This run uses the ASAP7 PDK with modified .lib files. The gates' delay, capacitance and power values were changed, so the results differ from those of the original ASAP7. The other PDK files (.lef, .gds, wire RC) are unchanged.

[src/rtl/p_counter_pkg.sv]
// Shared definitions for the up/down counter family: state type and encodings.
package p_counter_pkg;

    localparam logic [1:0] ENC_IDLE = 2'b00;
    localparam logic [1:0] ENC_RUN  = 2'b01;
    localparam logic [1:0] ENC_DONE = 2'b10;

    typedef enum logic [1:0] {
        S_IDLE = ENC_IDLE,
        S_RUN  = ENC_RUN,
        S_DONE = ENC_DONE
    } state_t;

endpackage

[src/rtl/p_up_counter.sv]
// Up-counter with start/done handshake: counts 0..val on enabled clocks,
// pulses done for one cycle on reaching val, then idles holding the count.
module p_up_counter
    import p_counter_pkg::*;
#(
    parameter int N = 4
) (
    input  logic         clk,
    input  logic         r,
    input  logic         start,
    input  logic         en,
    input  logic [N-1:0] val,
    output logic [N-1:0] out,
    output logic         busy,
    output logic         done
);

    state_t         state_r, state_s;
    logic [N-1:0]   out_r, out_s;
    logic [N-1:0]   target_r, target_s;
    logic           busy_r, busy_s;
    logic           done_r, done_s;
    logic [N-1:0]   inc_s;

    // Next-state and next-output logic; outputs are computed here and registered below.
    always_comb begin
        state_s  = state_r;
        out_s    = out_r;
        target_s = target_r;
        busy_s   = 1'b0;
        done_s   = 1'b0;
        inc_s    = out_r + N'(1'b1);
        case (state_r)
            S_IDLE, S_DONE: begin
                if (start) begin
                    target_s = val;
                    out_s    = '0;
                    // A zero target completes immediately without entering RUN.
                    if (val != '0) begin
                        state_s = S_RUN;
                        busy_s  = 1'b1;
                    end else begin
                        state_s = S_DONE;
                        done_s  = 1'b1;
                    end
                end else begin
                    state_s = S_IDLE;
                end
            end
            S_RUN: begin
                busy_s = 1'b1;
                if (en) begin
                    out_s = inc_s;
                    if (inc_s == target_r) begin
                        state_s = S_DONE;
                        busy_s  = 1'b0;
                        done_s  = 1'b1;
                    end else begin
                        state_s = S_RUN;
                    end
                end else begin
                    state_s = S_RUN;
                end
            end
            default: begin
                state_s  = S_IDLE;
                out_s    = '0;
                target_s = '0;
            end
        endcase
    end

    // State and output registers with synchronous active-low reset.
    always_ff @(posedge clk) begin
        if (!r) begin
            state_r  <= S_IDLE;
            out_r    <= '0;
            target_r <= '0;
            busy_r   <= 1'b0;
            done_r   <= 1'b0;
        end else begin
            state_r  <= state_s;
            out_r    <= out_s;
            target_r <= target_s;
            busy_r   <= busy_s;
            done_r   <= done_s;
        end
    end

    assign out  = out_r;
    assign busy = busy_r;
    assign done = done_r;

endmodule

[config.mk]
export PLATFORM = asap7
export DESIGN_NAME = p_up_counter
export DESIGN_NICKNAME = d
export VERILOG_FILES = /design/src/rtl/p_counter_pkg.sv /design/src/rtl/p_up_counter.sv
export SDC_FILE = /design/constraint.sdc
export NUM_CORES = 1
export LEC_CHECK = 0
export ABC_AREA = 1
export ABC_CLOCK_PERIOD_IN_PS = 240
export BC_NLDM_LIB_FILES = /design/modified/asap7sc7p5t_AO_RVT_FF_nldm_211120.lib /design/modified/asap7sc7p5t_INVBUF_RVT_FF_nldm_220122.lib /design/modified/asap7sc7p5t_OA_RVT_FF_nldm_211120.lib /design/modified/asap7sc7p5t_SIMPLE_RVT_FF_nldm_211120.lib /design/modified/asap7sc7p5t_SEQ_RVT_FF_nldm_220123.lib
export BUFFER_PORTS_ARGS = -buffer_cell BUFx4_ASAP7_75t_R
export CORE_MARGIN = 1
export CORE_UTILIZATION = 50
export CORNER = BC
export CTS_BUF_LIST = BUFx2_ASAP7_75t_R BUFx4_ASAP7_75t_R BUFx8_ASAP7_75t_R
export CTS_CLUSTER_SIZE = 12
export DETAILED_ROUTE_END_ITERATION = 12
export GPL_TIMING_DRIVEN = 0
export PLACE_DENSITY_LB_ADDON = 0.2
export SYNTH_ARGS = -nofsm -noshare
export SYNTH_HDL_FRONTEND = slang
export SYNTH_SLANG_ARGS = --single-unit
[constraint.sdc]
# times in ps, capacitances in fF
create_clock -name clk -period 240 [get_ports clk]
set_input_delay 48 -clock clk [delete_from_list [all_inputs] [get_ports clk]]
set_output_delay 48 -clock clk [all_outputs]
set_load 2 [all_outputs]
[asap7_excerpts/config.mk]
# From asap7/config.mk (excerpt)
# A value set with ?= is a default, which the design's own settings replace.
export DONT_USE_CELLS          = *x1p*_ASAP7* *xp*_ASAP7*
export DONT_USE_CELLS          += SDF* ICG*
export MIN_ROUTING_LAYER       ?= M2
export MIN_CLK_ROUTING_LAYER   ?= M4
export MAX_ROUTING_LAYER       ?= M7
[asap7_excerpts/tech.lef]
# From asap7/lef/asap7_tech_1x_201209.lef (excerpt)
LAYER M1
  TYPE ROUTING ;
  DIRECTION VERTICAL ;
  PITCH 0.036 ;
  WIDTH 0.018 ;
END M1
LAYER M2
  TYPE ROUTING ;
  DIRECTION HORIZONTAL ;
  WIDTH 0.018 ;
  PITCH 0.045 0.036 ;
END M2
LAYER M3
  TYPE ROUTING ;
  DIRECTION VERTICAL ;
  PITCH 0.036 ;
  WIDTH 0.018 ;
END M3
LAYER M4
  TYPE ROUTING ;
  DIRECTION HORIZONTAL ;
  PITCH 0.048 ;
  WIDTH 0.024 ;
END M4
LAYER M5
  TYPE ROUTING ;
  DIRECTION VERTICAL ;
  PITCH 0.048 ;
  WIDTH 0.024 ;
END M5
LAYER M6
  TYPE ROUTING ;
  DIRECTION HORIZONTAL ;
  PITCH 0.064 ;
  WIDTH 0.032 ;
END M6
LAYER M7
  TYPE ROUTING ;
  DIRECTION VERTICAL ;
  PITCH 0.064 ;
  WIDTH 0.032 ;
  TYPE ROUTING ;
  DIRECTION VERTICAL ;
END M7
# From asap7/lef/asap7sc7p5t_28_R_1x_220121a.lef (excerpt)
SITE asap7sc7p5t
  CLASS CORE ;
  SIZE 0.054 BY 0.270 ;
END asap7sc7p5t
[asap7_excerpts/setRC.tcl]
# From asap7/setRC.tcl (excerpt)
# kohm/um and fF/um, for estimates until the routed wires are extracted.
set_layer_rc -layer M2 -resistance 4.62311E-02 -capacitance 1.84542E-01
set_layer_rc -layer M3 -resistance 3.63251E-02 -capacitance 1.53955E-01
set_layer_rc -layer M4 -resistance 2.03083E-02 -capacitance 1.89434E-01
set_layer_rc -layer M5 -resistance 1.93005E-02 -capacitance 1.71593E-01
set_layer_rc -layer M6 -resistance 1.18619E-02 -capacitance 1.76146E-01
set_layer_rc -layer M7 -resistance 1.25311E-02 -capacitance 1.47030E-01
set_wire_rc -signal -resistance 3.23151E-02 -capacitance 1.73323E-01
set_wire_rc -clock -resistance 5.13971E-02 -capacitance 1.44549E-01
[asap7_excerpts/modified/cells.lib]
/* modified .lib: these are not the original PDK's values */
/* Excerpt of the modified library that the flow read. It holds, for a selection of cell families,
   the type with the most instances after synthesis of run 1. It also covers part of the worst setup
   path after synthesis of run 1. Delay tables are given for some arcs of that path, cut to the rows
   and columns near its slews and loads. Where several tables fit an arc's edges, the slowest sets
   its delay; tables that set no delay on this path are left out. The other tables are samples, cut
   to their first index points. All files have the units and conditions of the first. Other cells,
   attributes and tables are omitted. */
/* /design/modified/asap7sc7p5t_AO_RVT_FF_nldm_211120.lib (modified) */
library (asap7sc7p5t_AO_RVT_FF_nldm_211120) {
  delay_model : table_lookup;
  capacitive_load_unit (1,ff);
  leakage_power_unit : "1pW";
  time_unit : "1ps";
  voltage_unit : "1V";
  nom_voltage : 0.77;
  lu_table_template (delay_template_7x7_x1) {
    variable_1 : input_net_transition;
    variable_2 : total_output_net_capacitance;
  }
  cell (AO21x1_ASAP7_75t_R) {
    area : 0.08748;
    pin (Y) {
      direction : output;
      function : "(A1 * A2) + (B)";
      max_capacitance : 46.08;
      timing () {
        related_pin : "A1";
        timing_sense : positive_unate;
        timing_type : combinational;
        cell_rise (delay_template_7x7_x1) {
          index_1 ("20, 40");
          index_2 ("0.72, 1.44");
          values ( \
            "21.656, 25.0827", \
            "24.6299, 28.0997" \
          );
        }
      }
    }
    pin (A1) {
      direction : input;
      capacitance : 0.651008;
      rise_capacitance : 0.651008;
      fall_capacitance : 0.642177;
    }
    pin (A2) {
      direction : input;
      capacitance : 0.665882;
      rise_capacitance : 0.665882;
      fall_capacitance : 0.665701;
    }
    pin (B) {
      direction : input;
      capacitance : 0.666186;
      rise_capacitance : 0.658159;
      fall_capacitance : 0.666186;
    }
  }
  cell (AO22x1_ASAP7_75t_R) {
    area : 0.13122;
    leakage_power () {
      value : 103.504;
    }
    pin (Y) {
      direction : output;
      function : "(A1 * A2) + (B1 * B2)";
      max_capacitance : 46.08;
    }
    pin (A1) {
      direction : input;
      capacitance : 0.435877;
      rise_capacitance : 0.435877;
      fall_capacitance : 0.435631;
    }
    pin (A2) {
      direction : input;
      capacitance : 0.473648;
      rise_capacitance : 0.467833;
      fall_capacitance : 0.473648;
    }
    pin (B1) {
      direction : input;
      capacitance : 0.46146;
      rise_capacitance : 0.46146;
      fall_capacitance : 0.456009;
    }
    pin (B2) {
      direction : input;
      capacitance : 0.489435;
      rise_capacitance : 0.489435;
      fall_capacitance : 0.48883;
    }
  }
}
/* /design/modified/asap7sc7p5t_INVBUF_RVT_FF_nldm_220122.lib (modified) */
library (asap7sc7p5t_INVBUF_RVT_FF_nldm_211120) {
  lu_table_template (delay_template_7x7_x1) {
    variable_1 : input_net_transition;
    variable_2 : total_output_net_capacitance;
  }
  power_lut_template (power_template_7x7_x1) {
    variable_1 : input_transition_time;
    variable_2 : total_output_net_capacitance;
  }
  cell (BUFx3_ASAP7_75t_R) {
    area : 0.08748;
    leakage_power () {
      value : 163.081;
    }
    pin (Y) {
      direction : output;
      function : "A";
      max_capacitance : 92.16;
      timing () {
        related_pin : "A";
        timing_sense : positive_unate;
        timing_type : combinational;
        cell_rise (delay_template_7x7_x1) {
          index_1 ("5, 10");
          index_2 ("1.44, 2.88, 5.76");
          values ( \
            "13.455, 15.394, 18.7555", \
            "15.2282, 17.142, 20.4907" \
          );
        }
      }
    }
    pin (A) {
      direction : input;
      capacitance : 0.78367;
      rise_capacitance : 0.783504;
      fall_capacitance : 0.78367;
    }
  }
  cell (INVx1_ASAP7_75t_R) {
    area : 0.04374;
    leakage_power () {
      value : 50.8813;
    }
    pin (Y) {
      direction : output;
      function : "!A";
      max_capacitance : 46.08;
      internal_power () {
        related_pin : "A";
        rise_power (power_template_7x7_x1) {
          index_1 ("5, 10");
          index_2 ("0.72, 1.44");
          values ( \
            "0.128013, 0.131842", \
            "0.123255, 0.125559" \
          );
        }
      }
    }
    pin (A) {
      direction : input;
      capacitance : 0.779436;
      rise_capacitance : 0.779393;
      fall_capacitance : 0.779436;
    }
  }
  cell (INVx3_ASAP7_75t_R) {
    area : 0.0729;
    pin (Y) {
      direction : output;
      function : "!A";
      max_capacitance : 92.16;
      timing () {
        related_pin : "A";
        timing_sense : negative_unate;
        timing_type : combinational;
        cell_rise (delay_template_7x7_x1) {
          index_1 ("5, 10, 20, 40, 80");
          index_2 ("1.44, 2.88, 5.76");
          values ( \
            "5.93803, 7.74197, 11.2873", \
            "7.56765, 9.92416, 13.6361", \
            "9.89518, 12.9749, 17.8441", \
            "13.1138, 17.3456, 23.8979", \
            "17.7092, 23.2907, 32.1458" \
          );
        }
      }
    }
    pin (A) {
      direction : input;
      capacitance : 2.23377;
      rise_capacitance : 2.23288;
      fall_capacitance : 2.23377;
    }
  }
}
/* /design/modified/asap7sc7p5t_OA_RVT_FF_nldm_211120.lib (modified) */
library (asap7sc7p5t_OA_RVT_FF_nldm_211120) {
  lu_table_template (delay_template_7x7_x1) {
    variable_1 : input_net_transition;
    variable_2 : total_output_net_capacitance;
  }
  cell (OAI21x1_ASAP7_75t_R) {
    area : 0.11664;
    leakage_power () {
      value : 130.952;
    }
    pin (Y) {
      direction : output;
      function : "(!A1 * !A2) + (!B)";
      max_capacitance : 46.08;
      timing () {
        related_pin : "B";
        timing_sense : negative_unate;
        timing_type : combinational;
        when : "(!A1 * A2)";
        cell_fall (delay_template_7x7_x1) {
          index_1 ("10, 20, 40");
          index_2 ("1.44, 2.88, 5.76, 11.52");
          values ( \
            "13.4888, 17.7087, 26.156, 42.7321", \
            "16.904, 21.9361, 30.5096, 47.0189", \
            "21.3211, 27.8742, 38.6196, 55.9126" \
          );
        }
      }
    }
    pin (A1) {
      direction : input;
      capacitance : 1.49944;
      rise_capacitance : 1.49944;
      fall_capacitance : 1.48215;
    }
    pin (A2) {
      direction : input;
      capacitance : 1.30549;
      rise_capacitance : 1.30391;
      fall_capacitance : 1.30549;
    }
    pin (B) {
      direction : input;
      capacitance : 1.66846;
      rise_capacitance : 1.66771;
      fall_capacitance : 1.66846;
    }
  }
}
/* /design/modified/asap7sc7p5t_SIMPLE_RVT_FF_nldm_211120.lib (modified) */
library (asap7sc7p5t_SIMPLE_RVT_FF_nldm_250407) {
  lu_table_template (delay_template_7x7) {
    variable_1 : input_net_transition;
    variable_2 : total_output_net_capacitance;
  }
  power_lut_template (power_template_7x7) {
    variable_1 : input_transition_time;
    variable_2 : total_output_net_capacitance;
  }
  cell (AND2x2_ASAP7_75t_R) {
    area : 0.08748;
    cell_leakage_power : 109.667;
    leakage_power () {
      value : 109.667;
    }
    pin (Y) {
      direction : output;
      function : "(A * B)";
      max_capacitance : 92.16;
      timing () {
        related_pin : "A";
        timing_sense : positive_unate;
        timing_type : combinational;
        cell_rise (delay_template_7x7) {
          index_1 ("10, 20, 40");
          index_2 ("1.44, 2.88");
          values ( \
            "13.9181, 16.15", \
            "15.4723, 17.7161", \
            "17.7076, 19.9957" \
          );
        }
      }
      internal_power () {
        related_pin : "B";
        rise_power (power_template_7x7) {
          index_1 ("5, 10, 20");
          index_2 ("1.44, 2.88, 5.76");
          values ( \
            "0.346484, 0.358055, 0.369191", \
            "0.341245, 0.351359, 0.363622", \
            "0.334652, 0.340907, 0.354043" \
          );
        }
      }
    }
    pin (A) {
      direction : input;
      capacitance : 0.684288;
      rise_capacitance : 0.684288;
      fall_capacitance : 0.670626;
    }
    pin (B) {
      direction : input;
      capacitance : 0.698183;
      rise_capacitance : 0.697128;
      fall_capacitance : 0.698183;
    }
  }
  cell (NAND2x1_ASAP7_75t_R) {
    area : 0.08748;
    cell_leakage_power : 73.0228;
    leakage_power () {
      value : 73.0228;
    }
    pin (Y) {
      direction : output;
      function : "(!A) + (!B)";
      max_capacitance : 46.08;
      timing () {
        related_pin : "A";
        timing_sense : negative_unate;
        timing_type : combinational;
        cell_rise (delay_template_7x7) {
          index_1 ("5, 10, 20");
          index_2 ("0.72, 1.44, 2.88");
          values ( \
            "12.3304, 15.5139, 21.7024", \
            "14.9364, 18.139, 24.3696", \
            "19.5479, 23.3585, 29.8348" \
          );
        }
      }
    }
    pin (A) {
      direction : input;
      capacitance : 1.15451;
      rise_capacitance : 1.15451;
      fall_capacitance : 1.11848;
    }
    pin (B) {
      direction : input;
      capacitance : 1.15619;
      rise_capacitance : 1.15447;
      fall_capacitance : 1.15619;
    }
  }
  cell (NOR2x1_ASAP7_75t_R) {
    area : 0.08748;
    cell_leakage_power : 40.3682;
    leakage_power () {
      value : 40.3682;
    }
    pin (Y) {
      direction : output;
      function : "(!A * !B)";
      max_capacitance : 46.08;
      timing () {
        related_pin : "A";
        timing_sense : negative_unate;
        timing_type : combinational;
        cell_rise (delay_template_7x7) {
          index_1 ("5, 10");
          index_2 ("0.72, 1.44");
          values ( \
            "8.51189, 10.8817", \
            "10.0408, 12.4863" \
          );
        }
      }
    }
    pin (A) {
      direction : input;
      capacitance : 1.11123;
      rise_capacitance : 1.07381;
      fall_capacitance : 1.11123;
    }
    pin (B) {
      direction : input;
      capacitance : 1.12627;
      rise_capacitance : 1.12627;
      fall_capacitance : 1.12427;
    }
  }
  cell (OR3x1_ASAP7_75t_R) {
    area : 0.08748;
    cell_leakage_power : 103.386;
    leakage_power () {
      value : 103.386;
    }
    pin (Y) {
      direction : output;
      function : "(A) + (B) + (C)";
      max_capacitance : 46.08;
      timing () {
        related_pin : "A";
        timing_sense : positive_unate;
        timing_type : combinational;
        cell_rise (delay_template_7x7) {
          index_1 ("5, 10");
          index_2 ("0.72, 1.44, 2.88");
          values ( \
            "8.78727, 10.6182, 14.0499", \
            "10.0251, 11.8584, 15.2967" \
          );
        }
      }
    }
    pin (A) {
      direction : input;
      capacitance : 0.679843;
      rise_capacitance : 0.679843;
      fall_capacitance : 0.678566;
    }
    pin (B) {
      direction : input;
      capacitance : 0.637714;
      rise_capacitance : 0.625518;
      fall_capacitance : 0.637714;
    }
    pin (C) {
      direction : input;
      capacitance : 0.672119;
      rise_capacitance : 0.65849;
      fall_capacitance : 0.672119;
    }
  }
}
/* /design/modified/asap7sc7p5t_SEQ_RVT_FF_nldm_220123.lib (modified) */
library (asap7sc7p5t_SEQ_RVT_FF_nldm_220123) {
  lu_table_template (delay_template_7x7) {
    variable_1 : input_net_transition;
    variable_2 : total_output_net_capacitance;
  }
  power_lut_template (passive_power_template_7x1) {
    variable_1 : input_transition_time;
  }
  cell (DFFHQNx1_ASAP7_75t_R) {
    area : 0.2916;
    leakage_power () {
      value : 226.047;
    }
    pin (QN) {
      direction : output;
      function : "IQN";
      max_capacitance : 46.08;
      timing () {
        related_pin : "CLK";
        timing_sense : non_unate;
        timing_type : rising_edge;
        cell_fall (delay_template_7x7) {
          index_1 ("5, 10");
          index_2 ("2.88, 5.76, 11.52");
          values ( \
            "63.5952, 77.151, 99.7607", \
            "65.9353, 79.4896, 102.077" \
          );
        }
      }
    }
    pin (CLK) {
      direction : input;
      capacitance : 0.52723;
      rise_capacitance : 0.522623;
      fall_capacitance : 0.52723;
      internal_power () {
        when : "(!D * !QN)";
        fall_power (passive_power_template_7x1) {
          index_1 ("5, 10, 20");
          values ( \
            "0.430663, 0.427187, 0.424093" \
          );
        }
      }
    }
    pin (D) {
      direction : input;
      capacitance : 0.627563;
      rise_capacitance : 0.627563;
      fall_capacitance : 0.625449;
    }
    ff (IQN,IQNN) {
      clocked_on : "CLK";
      next_state : "!D";
    }
  }
}
The following results are with the modified .lib, not the original.
Yosys cells after proc, flatten, opt, wreduce, memory -nomap -nowiden:

Index checks and enable logic that the tools add are counted.

* bits of input ports: 8
* logic and storage cells: 37
* output and inout bits: 6
* register bits: 12

* mux-type cells: 20
* bitwise operators: 1
* add/subtract/negate cells: 1
* reduce and logical (&&, ||, !) cells: 5
* equality and inequality tests: 5

Operators by type and width (count)
* $pmux W4 S2: 2
* $mux W4: 3
* $mux W1: 8
* $mux W2: 4
* $add A4 B1 Y4 const B: 1
* $eq A4 B4 Y1: 1
* $ne A2 B2 Y1 const B: 2
* $pmux W1 S2: 2
* $pmux W2 S2: 1
* $reduce_and A2 Y1: 2
* $reduce_bool A4 Y1: 1
* $eq A2 B1 Y1 const B: 1
* $eq A2 B2 Y1 const B: 1
* $logic_not A2 Y1: 1
* $reduce_or A2 Y1: 1
* $not A1 Y1: 1

Depth between registers and ports, before layout:

Gate-level depths: netlist of run 1.

* word-level depth: 5
* mapped depth: 8
* mapped depth without buffers: 7

Least setup slack after synthesis of run 1:

OpenSTA, ideal clock, no wires.

* path type: flip-flop to flip-flop
* start point: register, netlist name busy
* end point: register out_r[2] (netlist: out[2])
* setup time: 22.8 ps
* setup slack: 2.8 ps
* data arrival time: 214.4 ps
* stages on the path, launching flop included: 8
* buffers on the path: 0
* clock period less this slack: 237.2 ps
* required time: 217.2 ps
* cell sequence: DFFHQNx1 AND2x4 INVx3 OA21x2 OAI21x1 INVx3 AO21x1 AND2x2

RTL lines
* end signal: assignment: line p_up_counter.sv:83 `out_r <= out_s;`
* end: declaration: line p_up_counter.sv:19 `logic [N-1:0] out_r, out_s;`

Worst setup path after layout of run 1:

* start point: register out_r[1] (netlist: out[1])
* end point: register done_r (netlist: done)

* word-level cells in the longest chain between the ends: 5

RTL lines
* $add A4 B1 Y4: line p_up_counter.sv:32 `inc_s = out_r + N'(1'b1);`
* $eq A4 B4 Y1: line p_up_counter.sv:54 `if (inc_s == target_r) begin`
* $mux W1: line p_up_counter.sv:54
* $mux W1: line p_up_counter.sv:52 `if (en) begin`
* $pmux W1 S2: line p_up_counter.sv:33 `case (state_r)`
* end signal: assignment: line p_up_counter.sv:86 `done_r <= done_s;`
* end: declaration: line p_up_counter.sv:22 `logic done_r, done_s;`

No other way between the ends.
A chain may end at the register's enable or synchronous reset.

The excerpt's cells in the synthesized netlist of run 1:

Instances and area
* INVx1: count 12, area 0.525 um^2
* AND2x2: count 11, area 0.962 um^2
* DFFHQNx1: count 10, area 2.916 um^2
* NOR2x1: count 5, area 0.437 um^2
* OR3x1: count 5, area 0.437 um^2
* AO22x1: count 4, area 0.525 um^2
* OAI21x1: count 4, area 0.467 um^2
* AO21x1: count 4, area 0.350 um^2
* NAND2x1: count 2, area 0.175 um^2
* INVx3: count 2, area 0.146 um^2
* BUFx3: count 1, area 0.087 um^2
* types not in the excerpt (11): count 18, area 1.968 um^2
* all cells: count 78, area 8.996 um^2

Worst setup path after synthesis of run 1, arc by arc:

OpenSTA, ideal clock, no wires.

* path type: flip-flop to flip-flop
* clock arrival at the launching flip-flop: 0.0 ps

Arc by arc
* DFFHQNx1: pins CLK to QN, edges rise to fall, input transition 0.0 ps, load capacitance 5.50 fF, arc delay 73.6 ps, output arrival 73.6 ps
* AND2x4: pins A to Y, edges fall to fall, input transition 56.6 ps, load capacitance 5.25 fF, arc delay 26.1 ps, output arrival 99.7 ps
* INVx3: pins A to Y, edges fall to rise, input transition 10.2 ps, load capacitance 1.35 fF, arc delay 7.5 ps, output arrival 107.2 ps
* OA21x2: pins B to Y, edges rise to rise, input transition 8.4 ps, load capacitance 3.51 fF, arc delay 29.3 ps, output arrival 136.5 ps
* OAI21x1: pins B to Y, edges rise to fall, input transition 22.8 ps, load capacitance 3.73 fF, arc delay 25.4 ps, output arrival 161.9 ps
* INVx3: pins A to Y, edges fall to rise, input transition 39.5 ps, load capacitance 3.12 fF, arc delay 17.8 ps, output arrival 179.7 ps
* AO21x1: pins A1 to Y, edges rise to rise, input transition 21.4 ps, load capacitance 0.68 fF, arc delay 21.7 ps, output arrival 201.3 ps
* AND2x2: pins A to Y, edges rise to rise, input transition 12.3 ps, load capacitance 0.63 fF, arc delay 13.0 ps, output arrival 214.4 ps

* data arrival time: 214.4 ps
* required time: 217.2 ps
* setup slack: 2.8 ps

The following results are with the modified .lib, not the original.
==> reports/results.md, run 1 <==
• number of fill cells: 96
• Global Route Usage Sum: 0.0540
• worst reg-to-reg setup slack: 10 ps
• PD cells: 10,800 nW/um^2
• net switching fraction of the power: 0.414
• FF+latch area: 2.93 sq um
• total power consumption of the routed design: 0.126 mW
• clock tree from TritonCTS: done
• initial standard-cell utilization of the core: 0.527
• Crit Path Class: reg -> reg
• Final Slew Violations: 0
• start point of the worst hold path: r
• quantity of hold-fixing buffers added after cts: 0
• critical path arrival: 247 ps
• area of the die: 39.0 sq um
• kind of cell adding the most delay to the critical path: simple AND/OR/NAND/NOR gates
• Routability Congestion: 0.482
• M4 WL post-DR: 15 um
• clock root buffer: BUFx2_ASAP7_75t_R
• Post-Syn Nets: 86
• reg-to-reg critical path startpoint: out[1]
• P&R area growth vs syn: 30.0%
• clock latency of the later-clocked register in the worst-skew pair: 35 ps
• Die Width: 6.24 um
• boundary pin count: 14
• Logic pwr share: 0.318
• top metal layer carrying routed signals: M5
• clock transition at the registers of the reported paths: 18 ps
• worst slack at placement: -10.1 ps
• switching power total: 0.0522 mW
• setup skew after layout: 2.04 ps
• number of sinks handled by clock tree synthesis: 10
• Synth Register Bits: 10
• via density per instance: 5.30
• sequential share of the synthesized area: 0.324
• via count of the routed design: 668
• kind of start point of the critical path: flip-flop
• number of instances in the synthesized netlist: 78
• Nets: 105
• Antenna Cells: 0
• maximum vdd ir drop: 2.83 mV
• highest-count cells in the layout ignoring fill and taps: BUFx4_ASAP7_75t_R, INVx1_ASAP7_75t_R, AND2x2_ASAP7_75t_R
• pin count of the biggest net entering global routing: 9
• M2 wire length: 56 um
• class of the tightest hold or removal check: in -> reg
• commonest non-fill, non-tap cell in the layout: BUFx4_ASAP7_75t_R
• Antenna Nets Post-Route: 0
• Final Hold Vio Count: 0
• total wire length: 145 um
• crit path cell chain: NOR2x2, NOR2x1, NOR2x1, OR3x1, OR2x2, OR3x1, AOI21x1
• setup-violating endpoint count in the final report: 0
• sum of overflow across all layers after global routing: 0
• count of unresolved DRC violations after routing: 0
• vertical die dimension: 6.24 um
• sum of M3 wire segment lengths after detailed routing: 65 um
• FMAX: 4.35 GHz
• internal power: 0.0740 mW
• tightest hold margin: 28.9 ps
• post-route fraction of the period consumed by the critical path: 0.959
• worst reg2reg path endpoint: done
• number of levels the H-tree was split into: 1
• half-perimeter wire length after placement: 122 um
• outcome: complete, no violations
• detailed-route wire length per cell: 1.15 um
• vias in the first global route: 625
• Clock Tree Buf Depth: 2
• number of I/O port buffers: 13
• final setup margin: 9.90 ps
• Warnings, synthesis: 1
• DR iter-0 viols: 5
• Inserted Clock Buffers: 3
• endpoint kind of the worst setup timing path: flip-flop
• Max-Cap Viols: 0
• Bufs and invs on worst path: 0
• tightest slew margin relative to the limit: 0.777
• row count: 15
• path depth of the worst reg2reg path: 7
• Slowest Stage Delay on Critical Path: 87 ps
• core box area: 17.1 sq um
• WHS Endpoint: target_r[0]
• worst-margin pin slew: 71.2 ps
• share of cells above drive strength 1: 0.427
• final cell utilization of the core: 0.685
• Slowest-stage cell, CP: DFFHQNx1_ASAP7_75t_R
• Hold Crit Depth: 2
• power share of the sequential group: 0.349
• area taken by multi-input logic gates: 5.26 sq um
• number of optimization iterations in the first detailed-route pass: 2
• leakage power: 9.74 nW
• post-synthesis instance area: 9.00 sq um
• RSZ-0062 raised after global routing: no
• required time worst endpoint: 257 ps
• first-pass GRT wire length: 239 um
• number of distinct library cells after synthesis: 22
• average size of a mapped cell: 0.115 sq um
• maximum fanout along the worst path: 5
• final critical-path required period: 230 ps
• clock share of power: 0.333
• final setup TNS: 0 ps
-- cell type report --
type | count | share of cell area
repair buffers | 14 | 0.121
well taps | 30 | 0.0748
inverters | 15 | 0.0623
multi-input cells | 52 | 0.450
plain buffers | 1 | 0.00748
clock buffers | 4 | 0.0337
flip-flops and latches | 10 | 0.251
-- through the flow --
step	std cells	area [sq um]
floorplan	78	9.00
global placement	121	11.2
detailed placement	121	11.2
CTS	126	11.7
global route	126	11.7
finish	126	11.7
-- power groups by stage --
stage	Sequential, mW	Combinational [mW]	Clock (mW)
finish	0.0440	0.0402	0.0420
global placement	0.0461	0.0384	0
floorplan	0.0456	0.0305	0
detailed placement	0.0461	0.0388	0
global route	0.0442	0.0422	0.0446
CTS	0.0441	0.0403	0.0425
-- cells in the mapped netlist --
| master | count | share of area |
|---|---|---|
| BUFx3_ASAP7_75t_R | 1 | 0.0097 |
| NOR3x1_ASAP7_75t_R | 1 | 0.018 |
| INVx1_ASAP7_75t_R | 12 | 0.058 |
| AND3x1_ASAP7_75t_R | 2 | 0.019 |
| AND4x1_ASAP7_75t_R | 1 | 0.011 |
| AND2x4_ASAP7_75t_R | 1 | 0.016 |
| OA21x2_ASAP7_75t_R | 3 | 0.034 |
| NOR2x1_ASAP7_75t_R | 5 | 0.049 |
| DFFHQNx1_ASAP7_75t_R | 10 | 0.32 |
| NAND2x1_ASAP7_75t_R | 2 | 0.019 |
| AO22x1_ASAP7_75t_R | 4 | 0.058 |
| OAI21x1_ASAP7_75t_R | 4 | 0.052 |
| OR2x4_ASAP7_75t_R | 1 | 0.013 |
| NOR2x2_ASAP7_75t_R | 1 | 0.016 |
| INVx3_ASAP7_75t_R | 2 | 0.016 |
| AND2x2_ASAP7_75t_R | 11 | 0.11 |
| AO21x1_ASAP7_75t_R | 4 | 0.039 |
| AOI21x1_ASAP7_75t_R | 4 | 0.052 |
| OR2x2_ASAP7_75t_R | 1 | 0.0097 |
| INVx2_ASAP7_75t_R | 1 | 0.0065 |
| OR4x1_ASAP7_75t_R | 2 | 0.023 |
| OR3x1_ASAP7_75t_R | 5 | 0.049 |
-- registers in the layout, indices dropped and copies added, names as in the netlist --
register and count:
busy 1, done 1, out 4, target_r 4
-- timing repair --
item                                   CTS  global route
setup buffers                            1             0
setup endpoints to repair                4             0
endpoints found under the hold margin    0             0
gates resized for setup                  1             0
-- routing by layer --
metal,vias up,GRT usage
M1,290,-
M2,338,0.0986
M3,29,0.0973
M4,11,0.0371
M5,0,0.0368
M6,0,0
M7,-,0
-- logic make-up after synthesis --
family / after synthesis / share of synthesized area
flops: 10 / 0.324
buf+inv: 16 / 0.0908
simple gates: 33 / 0.350
compound gates: 19 / 0.235
-- worst max path at each step --
stage / depth (start not counted) / start / end
after global placement: 7 / busy / out[2]
after floorplan: 7 / busy / out[2]
final: 7 / out[1] / done
after CTS: 7 / out[1] / done
after detailed placement: 7 / busy / out[2]
after global routing: 7 / out[1] / done
Power figures use the tool's default switching activity.
==> inputs of run 2 (changes only) <==
--- a/config.mk
+++ b/config.mk
@@ -9,7 +9,7 @@
 export ABC_CLOCK_PERIOD_IN_PS = 240
 export BC_NLDM_LIB_FILES = /design/modified/asap7sc7p5t_AO_RVT_FF_nldm_211120.lib /design/modified/asap7sc7p5t_INVBUF_RVT_FF_nldm_220122.lib /design/modified/asap7sc7p5t_OA_RVT_FF_nldm_211120.lib /design/modified/asap7sc7p5t_SIMPLE_RVT_FF_nldm_211120.lib /design/modified/asap7sc7p5t_SEQ_RVT_FF_nldm_220123.lib
 export BUFFER_PORTS_ARGS = -buffer_cell BUFx4_ASAP7_75t_R
-export CORE_MARGIN = 1
+export CORE_MARGIN = 0.75
 export CORE_UTILIZATION = 50
 export CORNER = BC
 export CTS_BUF_LIST = BUFx2_ASAP7_75t_R BUFx4_ASAP7_75t_R BUFx8_ASAP7_75t_R
The following results are with the modified .lib, not the original.
==> run 2 against run 1 <==
Compared with the run above: core utilization down 1.0 points; via count rose by 1.5%; non-clock buffer count unchanged.
==> reports/results.md, run 2 (same netlist as run 1, synthesis figures left out) <==
• outcome: complete, no violations
• Slowest Stage Delay on Critical Path: 86 ps
• crit path cell chain: NOR2x2, NOR2x1, NOR2x1, OR3x1, OR2x2, OR3x1, AOI21x1
• number of optimization iterations in the first detailed-route pass: 2
• PD cells: 9940 nW/um^2
• final setup TNS: 0 ps
• core box area: 17.1 sq um
• Slowest-stage cell, CP: DFFHQNx1_ASAP7_75t_R
• half-perimeter wire length after placement: 122 um
• endpoint kind of the worst setup timing path: flip-flop
• share of cells above drive strength 1: 0.421
• detailed-route wire length per cell: 1.16 um
• count of unresolved DRC violations after routing: 0
• maximum fanout along the worst path: 5
• Max-Cap Viols: 0
• sum of M3 wire segment lengths after detailed routing: 69 um
• Antenna Nets Post-Route: 0
• total wire length: 145 um
• initial standard-cell utilization of the core: 0.527
• worst-margin pin slew: 72.4 ps
• sum of overflow across all layers after global routing: 0
• via count of the routed design: 678
• Final Hold Vio Count: 0
• total power consumption of the routed design: 0.115 mW
• path depth of the worst reg2reg path: 7
• Crit Path Class: reg -> reg
• leakage power: 9.55 nW
• P&R area growth vs syn: 28.0%
• reg-to-reg critical path startpoint: out[1]
• clock latency of the later-clocked register in the worst-skew pair: 34 ps
• final setup margin: 10.8 ps
• kind of start point of the critical path: flip-flop
• Hold Crit Depth: 2
• RSZ-0062 raised after global routing: no
• clock tree from TritonCTS: done
• maximum vdd ir drop: 3.06 mV
• Nets: 105
• number of fill cells: 101
• required time worst endpoint: 256 ps
• FMAX: 4.36 GHz
• critical path arrival: 245 ps
• class of the tightest hold or removal check: in -> reg
• Antenna Cells: 0
• worst reg-to-reg setup slack: 11 ps
• tightest hold margin: 31.1 ps
• M4 WL post-DR: 6 um
• pin count of the biggest net entering global routing: 9
• number of sinks handled by clock tree synthesis: 10
• Global Route Usage Sum: 0.0626
• Routability Congestion: 0.509
• setup skew after layout: 1.53 ps
• Inserted Clock Buffers: 3
• area of the die: 33.0 sq um
• vias in the first global route: 659
• via density per instance: 5.42
• worst reg2reg path endpoint: done
• tightest slew margin relative to the limit: 0.774
• commonest non-fill, non-tap cell in the layout: BUFx4_ASAP7_75t_R
• M2 wire length: 63 um
• clock root buffer: BUFx2_ASAP7_75t_R
• row count: 15
• DR iter-0 viols: 12
• number of levels the H-tree was split into: 1
• start point of the worst hold path: r
• Die Width: 5.74 um
• post-route fraction of the period consumed by the critical path: 0.955
• boundary pin count: 14
• number of I/O port buffers: 13
• highest-count cells in the layout ignoring fill and taps: BUFx4_ASAP7_75t_R, INVx1_ASAP7_75t_R, AND2x2_ASAP7_75t_R
• Final Slew Violations: 0
• first-pass GRT wire length: 261 um
• WHS Endpoint: target_r[0]
• Clock Tree Buf Depth: 2
• setup-violating endpoint count in the final report: 0
• worst slack at placement: -7.75 ps
• clock transition at the registers of the reported paths: 16 ps
• final critical-path required period: 229 ps
• vertical die dimension: 5.74 um
## run 2: worst max-delay path, delay by kind of cell, from the launching register on
kind	cells	cell delay, ps
flip-flops	1	86
AND/OR/NAND/NOR	6	109
AO/OA/AOI/OAI	1	14
## run 2: stage by stage
step | instance area (sq um) | instances | util
global placement | 11.2 | 121 | 0.656
CTS | 11.5 | 125 | 0.675
global route | 11.5 | 125 | 0.675
detailed placement | 11.2 | 121 | 0.656
finish | 11.5 | 125 | 0.675
floorplan | 9.00 | 78 | -
## run 2: area by class of cell
type / instances / area (sq um) / share of cell area
tap: 30 / 0.875 / 0.0759
clock buffer: 3 / 0.219 / 0.0190
inverter: 15 / 0.729 / 0.0633
timing repair buffer: 14 / 1.41 / 0.123
sequential: 10 / 2.93 / 0.254
multi-input combinational: 52 / 5.26 / 0.457
buffer: 1 / 0.0875 / 0.00759
## run 2: power by group
part           switching, mW  total, mW  leakage (nW)  internal [mW]
sequential           0.00388     0.0442          2.50         0.0403
clock                 0.0212     0.0301         0.163        0.00889
combinational         0.0252     0.0403          6.88         0.0151
## run 2: worst max-delay path by stage
stage                 from      to  slack, ps
global placement      busy  out[2]         -8
detailed placement    busy  out[2]         -8
floorplan             busy  out[2]          3
finish              out[1]    done         11
global route        out[1]    done          3
CTS                 out[1]    done         12
## run 2: repair_timing
action / CTS / global route
resized for setup: 1 / 0
endpoints found under the setup margin: 4 / 0
hold buffers: 0 / 0
setup buffers: 1 / 0
## run 2: routing by layer
metal | track usage | share of wire
M5 | 0.0319 | 0.034
M3 | 0.119 | 0.48
M6 | 0 | 0
M7 | 0 | 0
M4 | 0.0217 | 0.041
M2 | 0.133 | 0.43
==> inputs of run 3 (changes only) <==
--- a/config.mk
+++ b/config.mk
@@ -5,12 +5,12 @@
 export SDC_FILE = /design/constraint.sdc
 export NUM_CORES = 1
 export LEC_CHECK = 0
-export ABC_AREA = 1
+export ABC_AREA = 0
 export ABC_CLOCK_PERIOD_IN_PS = 240
 export BC_NLDM_LIB_FILES = /design/modified/asap7sc7p5t_AO_RVT_FF_nldm_211120.lib /design/modified/asap7sc7p5t_INVBUF_RVT_FF_nldm_220122.lib /design/modified/asap7sc7p5t_OA_RVT_FF_nldm_211120.lib /design/modified/asap7sc7p5t_SIMPLE_RVT_FF_nldm_211120.lib /design/modified/asap7sc7p5t_SEQ_RVT_FF_nldm_220123.lib
 export BUFFER_PORTS_ARGS = -buffer_cell BUFx4_ASAP7_75t_R
 export CORE_MARGIN = 0.75
-export CORE_UTILIZATION = 50
+export CORE_UTILIZATION = 51
 export CORNER = BC
 export CTS_BUF_LIST = BUFx2_ASAP7_75t_R BUFx4_ASAP7_75t_R BUFx8_ASAP7_75t_R
 export CTS_CLUSTER_SIZE = 12
The following results are with the modified .lib, not the original.
==> run 3 against run 2 <==
Compared with the run above: power decreased by 7.1%; final cell count rose by 0.80%; core utilization down 2.3 points; clock skew up 0.099 ps; first-iteration DRC count decreased by 33%; critical path depth fell by 2; combinational power shrank 13%; register-to-register slack gained 6 ps; count of clock-buffer cells in the layout stayed put; die area rose by 6.2%; sequential power decreased by 5.9%; critical path type unchanged; largest cell class unchanged.
==> reports/results.md, run 3 <==
• leakage power: 11.8 nW
• number of instances in the synthesized netlist: 79
• sum of overflow across all layers after global routing: 0
• FMAX: 4.48 GHz
• clock transition at the registers of the reported paths: 16 ps
• worst-margin pin slew: 64.3 ps
• outcome: complete, no violations
• Warnings, synthesis: 1
• clock root buffer: BUFx2_ASAP7_75t_R
• maximum fanout along the worst path: 7
• Synth Register Bits: 10
• clock tree from TritonCTS: done
• vias in the first global route: 737
• library cell with the highest instance count after synthesis: OA21x2_ASAP7_75t_R
• area of the die: 35.0 sq um
• count of unresolved DRC violations after routing: 0
• core box area: 18.9 sq um
• prevailing post-synth register cell: DFFHQNx1_ASAP7_75t_R
• endpoint kind of the worst setup timing path: flip-flop
• number of levels the H-tree was split into: 1
• pin count of the biggest net entering global routing: 11
• commonest non-fill, non-tap cell in the layout: OA21x2_ASAP7_75t_R
• Post-Syn Nets: 87
• detailed-route wire length per cell: 1.37 um
• proportion of synthesized flip-flops having asynchronous set or reset: 0
• clock latency of the later-clocked register in the worst-skew pair: 34 ps
• P&R area growth vs syn: 23.9%
• critical path arrival: 245 ps
• maximum vdd ir drop: 2.26 mV
• required time worst endpoint: 262 ps
• Antenna Cells: 0
• Post-CTS Setup Repair Bufs: 0
• share of cells above drive strength 1: 0.532
• Clock Tree Buf Depth: 2
• sequential share of the synthesized area: 0.293
• DR iter-0 viols: 8
• setup-violating endpoint count in the final report: 0
• total wire length: 173 um
• highest-count cells in the layout ignoring fill and taps: OA21x2_ASAP7_75t_R, BUFx4_ASAP7_75t_R, INVx1_ASAP7_75t_R, DFFHQNx1_ASAP7_75t_R, AND3x1_ASAP7_75t_R
• area taken by multi-input logic gates: 5.73 sq um
• RSZ-0062 raised after global routing: no
• number of optimization iterations in the first detailed-route pass: 4
• leading cell types by total area after synthesis: DFFHQNx1_ASAP7_75t_R, OA21x2_ASAP7_75t_R, AND3x1_ASAP7_75t_R, INVx1_ASAP7_75t_R, BUFx8_ASAP7_75t_R
• Final Hold Vio Count: 0
• kind of start point of the critical path: flip-flop
• cell accounting for the most synthesized area: DFFHQNx1_ASAP7_75t_R
• number of fill cells: 125
• Die Width: 5.92 um
• boundary pin count: 14
• Resized Gates After CTS: 0
• half-perimeter wire length after placement: 137 um
• tightest slew margin relative to the limit: 0.799
• number of sinks handled by clock tree synthesis: 10
• via count of the routed design: 719
• quantity of hold-fixing buffers added after cts: 0
• Crit Path Class: reg -> reg
• Global Route Usage Sum: 0.0699
• final critical-path required period: 223 ps
• Routability Congestion: 0.521
• initial standard-cell utilization of the core: 0.526
• final setup TNS: 0 ps
• Final Slew Violations: 0
• average size of a mapped cell: 0.126 sq um
• Antenna Nets Post-Route: 0
• setup skew after layout: 1.63 ps
• post-route fraction of the period consumed by the critical path: 0.930
• Max-Cap Viols: 0
• first-pass GRT wire length: 301 um
• class of the tightest hold or removal check: in -> reg
• top post-synthesis cells by count: OA21x2_ASAP7_75t_R, DFFHQNx1_ASAP7_75t_R, INVx1_ASAP7_75t_R
• vertical die dimension: 5.92 um
• Nets: 104
• via density per instance: 5.71
• FF+latch area: 2.92 sq um
• row count: 16
• post-synthesis instance area: 9.94 sq um
• PD cells: 8630 nW/um^2
• number of distinct library cells after synthesis: 28
• area share of the largest cell type after synthesis: 0.293
• Inserted Clock Buffers: 3
• total power consumption of the routed design: 0.106 mW
• number of I/O port buffers: 12
==> run 3: metal layers <==
layer,vias up,global-route usage,part of all wire,routed length [um]
M2,371,0.150,0.40,70
M4,8,0.0185,0.058,10
M3,35,0.135,0.49,84
M1,305,-,-,-
M7,-,0,0,0
M5,0,0.0385,0.040,7
M6,0,0,0,0
==> run 3: power breakdown <==
part           internal, mW  total (mW)  switching (mW)
clock               0.00890      0.0298          0.0209
combinational        0.0133      0.0349          0.0216
sequential           0.0394      0.0416         0.00220
==> run 3: cells by family (layout without fill, tap and decap cells) <==
| group | Yosys count | in the layout | synth area share |
|---|---|---|---|
| AO/OA/AOI/OAI | 25 | 25 | 0.276 |
| buffers and inverters | 17 | 32 | 0.130 |
| flip-flops | 10 | 10 | 0.293 |
| XOR/XNOR | 3 | 3 | 0.0499 |
| AND/OR/NAND/NOR | 24 | 24 | 0.251 |
==> run 3: path summary, 6_finish.rpt <==
kind,startpoint,to,slack [ps],cells past startpoint
worst max-delay path,out[1],busy,17,5
worst min-delay path,r,out[0],27,2
worst max register to register,out[1],busy,17,5
worst min register to register,out[0],out[0],88,3
==> run 3: critical path, cell delays in order, from the launching register on <==
cell                  delay (ps)
DFFHQNx1_ASAP7_75t_R          60
BUFx6f_ASAP7_75t_R            24
XOR2x1_ASAP7_75t_R            30
NAND3x1_ASAP7_75t_R           32
AO221x1_ASAP7_75t_R           33
OA211x2_ASAP7_75t_R           30
==> run 3: final cells by class <==
cell class | instances | share of cell area
Buffer | 5 | 0.0604
Multi-Input combinational cell | 52 | 0.465
Clock buffer | 3 | 0.0178
Tap cell | 32 | 0.0757
Timing Repair Buffer | 12 | 0.0994
Sequential cell | 10 | 0.237
Inverter | 12 | 0.0450
==> run 3: through the flow <==
stage	hold WS (ps)	instance area, sq um	utilization	std cells	setup WS [ps]
after global placement	66.1	12.1	0.640	123	11.0
after floorplan	58.4	9.94	-	79	17.4
final	27.0	12.3	0.652	126	16.8
after CTS	26.7	12.3	0.652	126	17.4
after global routing	26.3	12.3	0.652	126	9.85
after detailed placement	66.5	12.1	0.640	123	9.19
